$ cat config.mk
export PLATFORM = asap7
export DESIGN_NAME = multicycle_mem_resp
export DESIGN_NICKNAME = d
export VERILOG_FILES = /design/src/rtl/mem_pkg.sv /design/src/rtl/mem_array.sv /design/src/rtl/multicycle_mem_resp.sv
export SDC_FILE = /design/constraint.sdc
export NUM_CORES = 2
export LEC_CHECK = 0
export BUFFER_PORTS_ARGS = -buffer_cell BUFx2_ASAP7_75t_R
export CORE_MARGIN = 1.2
export CORE_UTILIZATION = 47
export CORNER = TC
export CTS_BUF_LIST = BUFx4_ASAP7_75t_R BUFx8_ASAP7_75t_R BUFx16f_ASAP7_75t_R
export DETAILED_ROUTE_END_ITERATION = 10
export SLEW_MARGIN = 20
export SYNTH_ARGS = -nofsm -noshare
export SYNTH_HDL_FRONTEND = slang
export SYNTH_HIERARCHICAL = 1
export SYNTH_MINIMUM_KEEP_SIZE = 0
export SYNTH_SLANG_ARGS = --single-unit
$ cat constraint.sdc
# times in ps, capacitances in fF
create_clock -name clk -period 1070 [get_ports clk]
set_clock_uncertainty 10 [all_clocks]
set_input_delay 160.5 -clock clk [delete_from_list [all_inputs] [get_ports clk]]
set_output_delay 160.5 -clock clk [all_outputs]
set_load 1 [all_outputs]
$ cat src/rtl/mem_pkg.sv
// Shared types and defaults for the multi-cycle memory responder.
package mem_pkg;

  typedef enum logic [1:0] {
    IDLE,
    WAIT,
    RESP
  } state_t;

  localparam int DEF_DEPTH   = 64;
  localparam int DEF_LATENCY = 2;
  localparam int DEF_DATA_W  = 32;

  // The WAIT counter starts at LATENCY-2, so it must hold values up to LATENCY-2.
  function automatic int cnt_width(input int lat);
    return (lat > 2) ? $clog2(lat - 1) : 1;
  endfunction

  localparam int DEF_CNT_W = cnt_width(DEF_LATENCY);

endpackage

$ cat src/rtl/mem_array.sv
// DEPTH x DATA_W word array: synchronous write, registered synchronous read with clear.
module mem_array #(
  parameter int DEPTH  = 64,
  parameter int DATA_W = 32,
  parameter int IDX_W  = $clog2(DEPTH)
) (
  input  logic              clk,
  input  logic              reset,
  input  logic              we,
  input  logic              re,
  input  logic              clr,
  input  logic [IDX_W-1:0]  idx,
  input  logic [DATA_W-1:0] wdata,
  output logic [DATA_W-1:0] rdata
);

  logic [DATA_W-1:0] mem [DEPTH];

  always_ff @(posedge clk) begin
    if (we) begin
      mem[idx] <= wdata;
    end
  end

  // Only reads touch the output register, so writes leave the last read data intact.
  always_ff @(posedge clk or posedge reset) begin
    if (reset) begin
      rdata <= '0;
    end else if (clr) begin
      rdata <= '0;
    end else if (re) begin
      rdata <= mem[idx];
    end
  end

endmodule

$ cat src/rtl/multicycle_mem_resp.sv
// Fixed-latency single-port memory responder for the multi-cycle datapath.
// Optional alignment fault checking is compiled in with MEM_ALIGN_CHECK_EN.
module multicycle_mem_resp
  import mem_pkg::*;
#(
  parameter int DEPTH   = DEF_DEPTH,
  parameter int LATENCY = DEF_LATENCY,
  parameter int DATA_W  = DEF_DATA_W
) (
  input  logic              clk,
  input  logic              reset,
  input  logic              req,
  input  logic              we,
  input  logic [31:0]       addr,
  input  logic [DATA_W-1:0] wdata,
  output logic [DATA_W-1:0] rdata,
  output logic              ready,
  output logic              err,
  output logic              busy
);

  localparam int IDX_W = $clog2(DEPTH);
  localparam int CW    = cnt_width(LATENCY);

  state_t              state_reg, state_next;
  logic [CW-1:0]       cnt_reg, cnt_next;
  logic                we_reg;
  logic [IDX_W-1:0]    idx_reg;
  logic [DATA_W-1:0]   wdata_reg;
  logic                capture;
  logic                acc_en;
  logic                acc_we;
  logic [IDX_W-1:0]    acc_idx;
  logic [DATA_W-1:0]   acc_wdata;
  logic                acc_fault;
  logic                in_fault;
  logic [IDX_W-1:0]    in_idx;
  logic                unused_addr;

  assign in_idx      = addr[IDX_W+1:2];
  assign unused_addr = ^{addr[31:IDX_W+2], addr[1:0]};

  always_comb begin
    state_next = state_reg;
    cnt_next   = cnt_reg;
    capture    = 1'b0;
    acc_en     = 1'b0;
    case (state_reg)
      IDLE: begin
        if (req) begin
          capture = 1'b1;
          if (LATENCY == 1) begin
            state_next = RESP;
            acc_en     = 1'b1;
          end else begin
            state_next = WAIT;
            cnt_next   = CW'(LATENCY - 2);
          end
        end
      end
      WAIT: begin
        if (cnt_reg == '0) begin
          state_next = RESP;
          acc_en     = 1'b1;
        end else begin
          cnt_next = cnt_reg - CW'(1);
        end
      end
      RESP:    state_next = IDLE;
      default: state_next = IDLE;
    endcase
  end

  // With LATENCY==1 the access edge is the capture edge, so use the live inputs.
  assign acc_we    = (state_reg == IDLE) ? we     : we_reg;
  assign acc_idx   = (state_reg == IDLE) ? in_idx : idx_reg;
  assign acc_wdata = (state_reg == IDLE) ? wdata  : wdata_reg;

  always_ff @(posedge clk or posedge reset) begin
    if (reset) begin
      state_reg <= IDLE;
      cnt_reg   <= '0;
      we_reg    <= 1'b0;
      idx_reg   <= '0;
      wdata_reg <= '0;
    end else begin
      state_reg <= state_next;
      cnt_reg   <= cnt_next;
      if (capture) begin
        we_reg    <= we;
        idx_reg   <= in_idx;
        wdata_reg <= wdata;
      end
    end
  end

`ifdef MEM_ALIGN_CHECK_EN
  logic fault_reg;

  assign in_fault = |addr[1:0];

  always_ff @(posedge clk or posedge reset) begin
    if (reset) begin
      fault_reg <= 1'b0;
    end else if (capture) begin
      fault_reg <= in_fault;
    end
  end

  assign acc_fault = (state_reg == IDLE) ? in_fault : fault_reg;
  assign err       = (state_reg == RESP) & fault_reg;
`else
  assign in_fault  = 1'b0;
  assign acc_fault = in_fault;
  assign err       = 1'b0;
`endif

  assign ready = (state_reg == RESP);
  assign busy  = (state_reg != IDLE);

  mem_array #(
    .DEPTH  (DEPTH),
    .DATA_W (DATA_W),
    .IDX_W  (IDX_W)
  ) u_array (
    .clk   (clk),
    .reset (reset),
    .we    (acc_en & acc_we & ~acc_fault),
    .re    (acc_en & ~acc_we & ~acc_fault),
    .clr   (acc_en & ~acc_we & acc_fault),
    .idx   (acc_idx),
    .wdata (acc_wdata),
    .rdata (rdata)
  );

endmodule

==> results_dict.tcl <==
set metrics [dict create \
    outcome "finished clean" \
    cts_num_sinks 2121 \
    p_per_area_nw_per_um2 6324 \
    cts.repair.resized 0 \
    grt_use_m4 0.04713 \
    crit_fanout 44 \
    slew_violations 0 \
    wl_mm 40.73 \
    async_flop_share 0.03442 \
    reg2reg_depth 11 \
    dr_wl_m3_mm 19.34 \
    dp_hpwl_mm 23.94 \
    p_leak_nw 1219 \
    ys_seq_elements 2121 \
    dp_slack_ps 273.1 \
    synth-seq-area-share 0.4493 \
    vdd_drop_max_v 0.003160 \
    numCtsBuffers 121 \
    worstPathCellList "NAND2x2 -> BUFx3 -> NAND2x1 -> OA21x2 -> INVx1 -> AND3x1 -> BUFx3 -> AND3x1 -> BUFx6f -> NOR2x1 -> AO21x1" \
    final_cell_mix "AO21x1, DFFHQNx1, NOR2x1" \
    clk_latency_ps 122 \
    use_m2 0.3461 \
    min_period_ps 821.1 \
    layoutNonFillerInstCount 10303 \
    core_region_area_um2 2934 \
    crit_required_ps 1169 \
    max_stage_delay_ps 117 \
    tightest_slew_ps 269.6 \
    hold_depth 1 \
    cts_tree "built" \
    m3_usage 0.2956 \
    die_w_um 56.80 \
    setup_violations 0 \
    syn_area_per_cell_um2 0.1365 \
    nFillCells 13812 \
    hp-class "flip-flop to flip-flop" \
    clockBufferDepth 4 \
    drt_first_iter_violations 2578 \
    cp.depth 11 \
    rows 200 \
    fmax_ghz 1.218 \
    dieHeight_um 56.80 \
    largest_reg_flops 2048 \
    fin_util 0.4801 \
    clk_pin_slew_ps 16 \
    post-cts-setup-buffers 0 \
    final_common_cell "AO21x1" \
    synth_flop_cell "DFFHQNx1" \
    rsz0062_at_grt "false" \
    cp_num_buf_inv 4 \
    drc 0 \
    grt_pass1_wl_mm 55.69 \
    slew-limit-headroom 0.1576 \
    io_pins 103 \
    fin_setup_tns_ps 0 \
    overflow 0 \
    dr.pass1.iters 5 \
    nets 9676 \
    regArea_um2 624.9 \
    drive_gt1_frac 0.1637 \
    wl_m2_mm 15.39 \
    root_buffer "BUFx16f" \
    post-route-period-util 0.7674 \
    wl_per_cell_um 3.953 \
    grt_pass1_vias 80172 \
    avgViaCountPerCell 9.274 \
    port-buffer-count 75 \
    ctsHtreeMaxLevel 3 \
    vias 95553 \
    grt_max_degree 80 \
    antennaDiodeCount 0 \
    max_cap_viol_count 0 \
    path_class "flip-flop to flip-flop" \
    ctsHoldBuffers 0 \
    synth_cells 10189 \
    syn_area_um2 1391 \
    synth_cell_types 52 \
    grt_use_total 0.1451 \
    finalPower_mw 8.907 \
    ant_nets 0 \
    dieArea_um2 3226 \
    fin_ws_ps 248.9 \
    crit_slowest_cell "AND3x1" \
    placedCellCount 10073 \
    cp_top_family "simple AND/OR/NAND/NOR gates" \
    route.m4.wl_mm 5.235 \
    start_kind "flip-flop" \
    place_congestion 0.5923 \
    hold_viol 0 \
    start_util 0.4741 \
    cp-end-kind "flip-flop" \
    cp.arrival_ps 920 \
    top_usage_layer "M2" \
    yosysWarnings 33 \
    area_growth_pct 1.268 \
    multi_input_area_um2 662.5 \
]
-- Yosys cell counts (19+ instances only) --
cell | count | area share
OA222x2 | 48 | 0.0060
AO221x1 | 123 | 0.013
OA211x2 | 189 | 0.016
OA22x2 | 109 | 0.011
AND4x1 | 35 | 0.0026
AND3x1 | 81 | 0.0051
OR3x1 | 306 | 0.019
INVx1 | 280 | 0.0088
OA21x2 | 215 | 0.016
BUFx3 | 256 | 0.016
BUFx4f | 30 | 0.0025
OR4x1 | 76 | 0.0056
OA33x2 | 32 | 0.0034
DFFHQNx1 | 2048 | 0.43
DFFASRHQNx1 | 73 | 0.020
AO222x2 | 24 | 0.0030
AO32x1 | 34 | 0.0029
AO31x2 | 63 | 0.011
AO21x1 | 2122 | 0.13
OR2x2 | 82 | 0.0052
AOI21x1 | 106 | 0.0089
NOR2x1 | 2035 | 0.13
AOI211x1 | 19 | 0.0024
OA31x2 | 65 | 0.010
OAI21x1 | 84 | 0.0070
NAND2x1 | 331 | 0.021
BUFx2 | 741 | 0.039
AND2x2 | 171 | 0.011
AO33x2 | 23 | 0.0024
OAI22x1 | 238 | 0.025
BUFx6f | 58 | 0.0061
-- final timing paths --
| check | from | end | slack (ps) |
|---|---|---|---|
| worst max register to register | state_reg[1]$_DFFE_PP0P_ | u_array/mem[9][15]$_DFFE_PP_ | 249 |
| worst max-delay path | state_reg[1]$_DFFE_PP0P_ | u_array/mem[9][15]$_DFFE_PP_ | 249 |
| worst min-delay path | u_array/mem[53][11]$_DFFE_PP_ | u_array/mem[53][11]$_DFFE_PP_ | 43 |
| min in group asynchronous | reset | wdata_reg[3]$_DFFE_PP0P_ | 66 |
| max in group asynchronous | reset | wdata_reg[20]$_DFFE_PP0P_ | 913 |
| worst min register to register | u_array/mem[53][11]$_DFFE_PP_ | u_array/mem[53][11]$_DFFE_PP_ | 43 |
-- cells by family (layout without fill, tap and decap cells) --
| logic type | count (synthesis) | after routing | synth area share |
|---|---|---|---|
| compound gates | 3523 | 3523 | 0.2746 |
| buf+inv | 1382 | 822 | 0.07432 |
| flops | 2121 | 2121 | 0.4493 |
| simple gates | 3160 | 3160 | 0.2017 |
| other cells | 3 | 75 | 0.00009435 |
-- metal layers --
metal / vias up / part of all wire
M5: 12 / 0.018
M1: 33645 / -
M7: - / 0
M6: 0 / 0.00083
M4: 468 / 0.13
M2: 54790 / 0.38
M3: 6638 / 0.47
-- worst register-to-register path: stages, from the launching register on --
cell,delay (ps)
DFFASRHQNx1,91
NAND2x2,101
BUFx3,82
NAND2x1,19
OA21x2,37
INVx1,62
AND3x1,86
BUFx3,70
AND3x1,118
BUFx6f,67
NOR2x1,44
AO21x1,26
-- layout make-up --
cell class              instances  share of cell area
repair buffers                321             0.02614
multi-input cells            6683              0.4703
clock buffers                 173             0.03365
clock inverters                43            0.002257
flip-flops and latches       2121              0.4437
well taps                     602             0.01246
inverters                     285            0.009161
tie cells                      75            0.002329
-- per-stage QoR --
step                area, µm²  hold slack (ps)
floorplan                1394            40.64
global placement         1352            42.29
detailed placement       1353            43.13
CTS                      1404            30.05
global route             1408            42.28
finish                   1408            43.24
-- report_power, final --
group / internal (mW) / leakage [nW] / switching [mW]
Clock: 0.943 / 76.8 / 0.853
Combinational: 1.46 / 686 / 1.50
Sequential: 3.63 / 457 / 0.518
Total: 6.03 / 1220 / 2.87
Power figures use the tool's default switching activity.
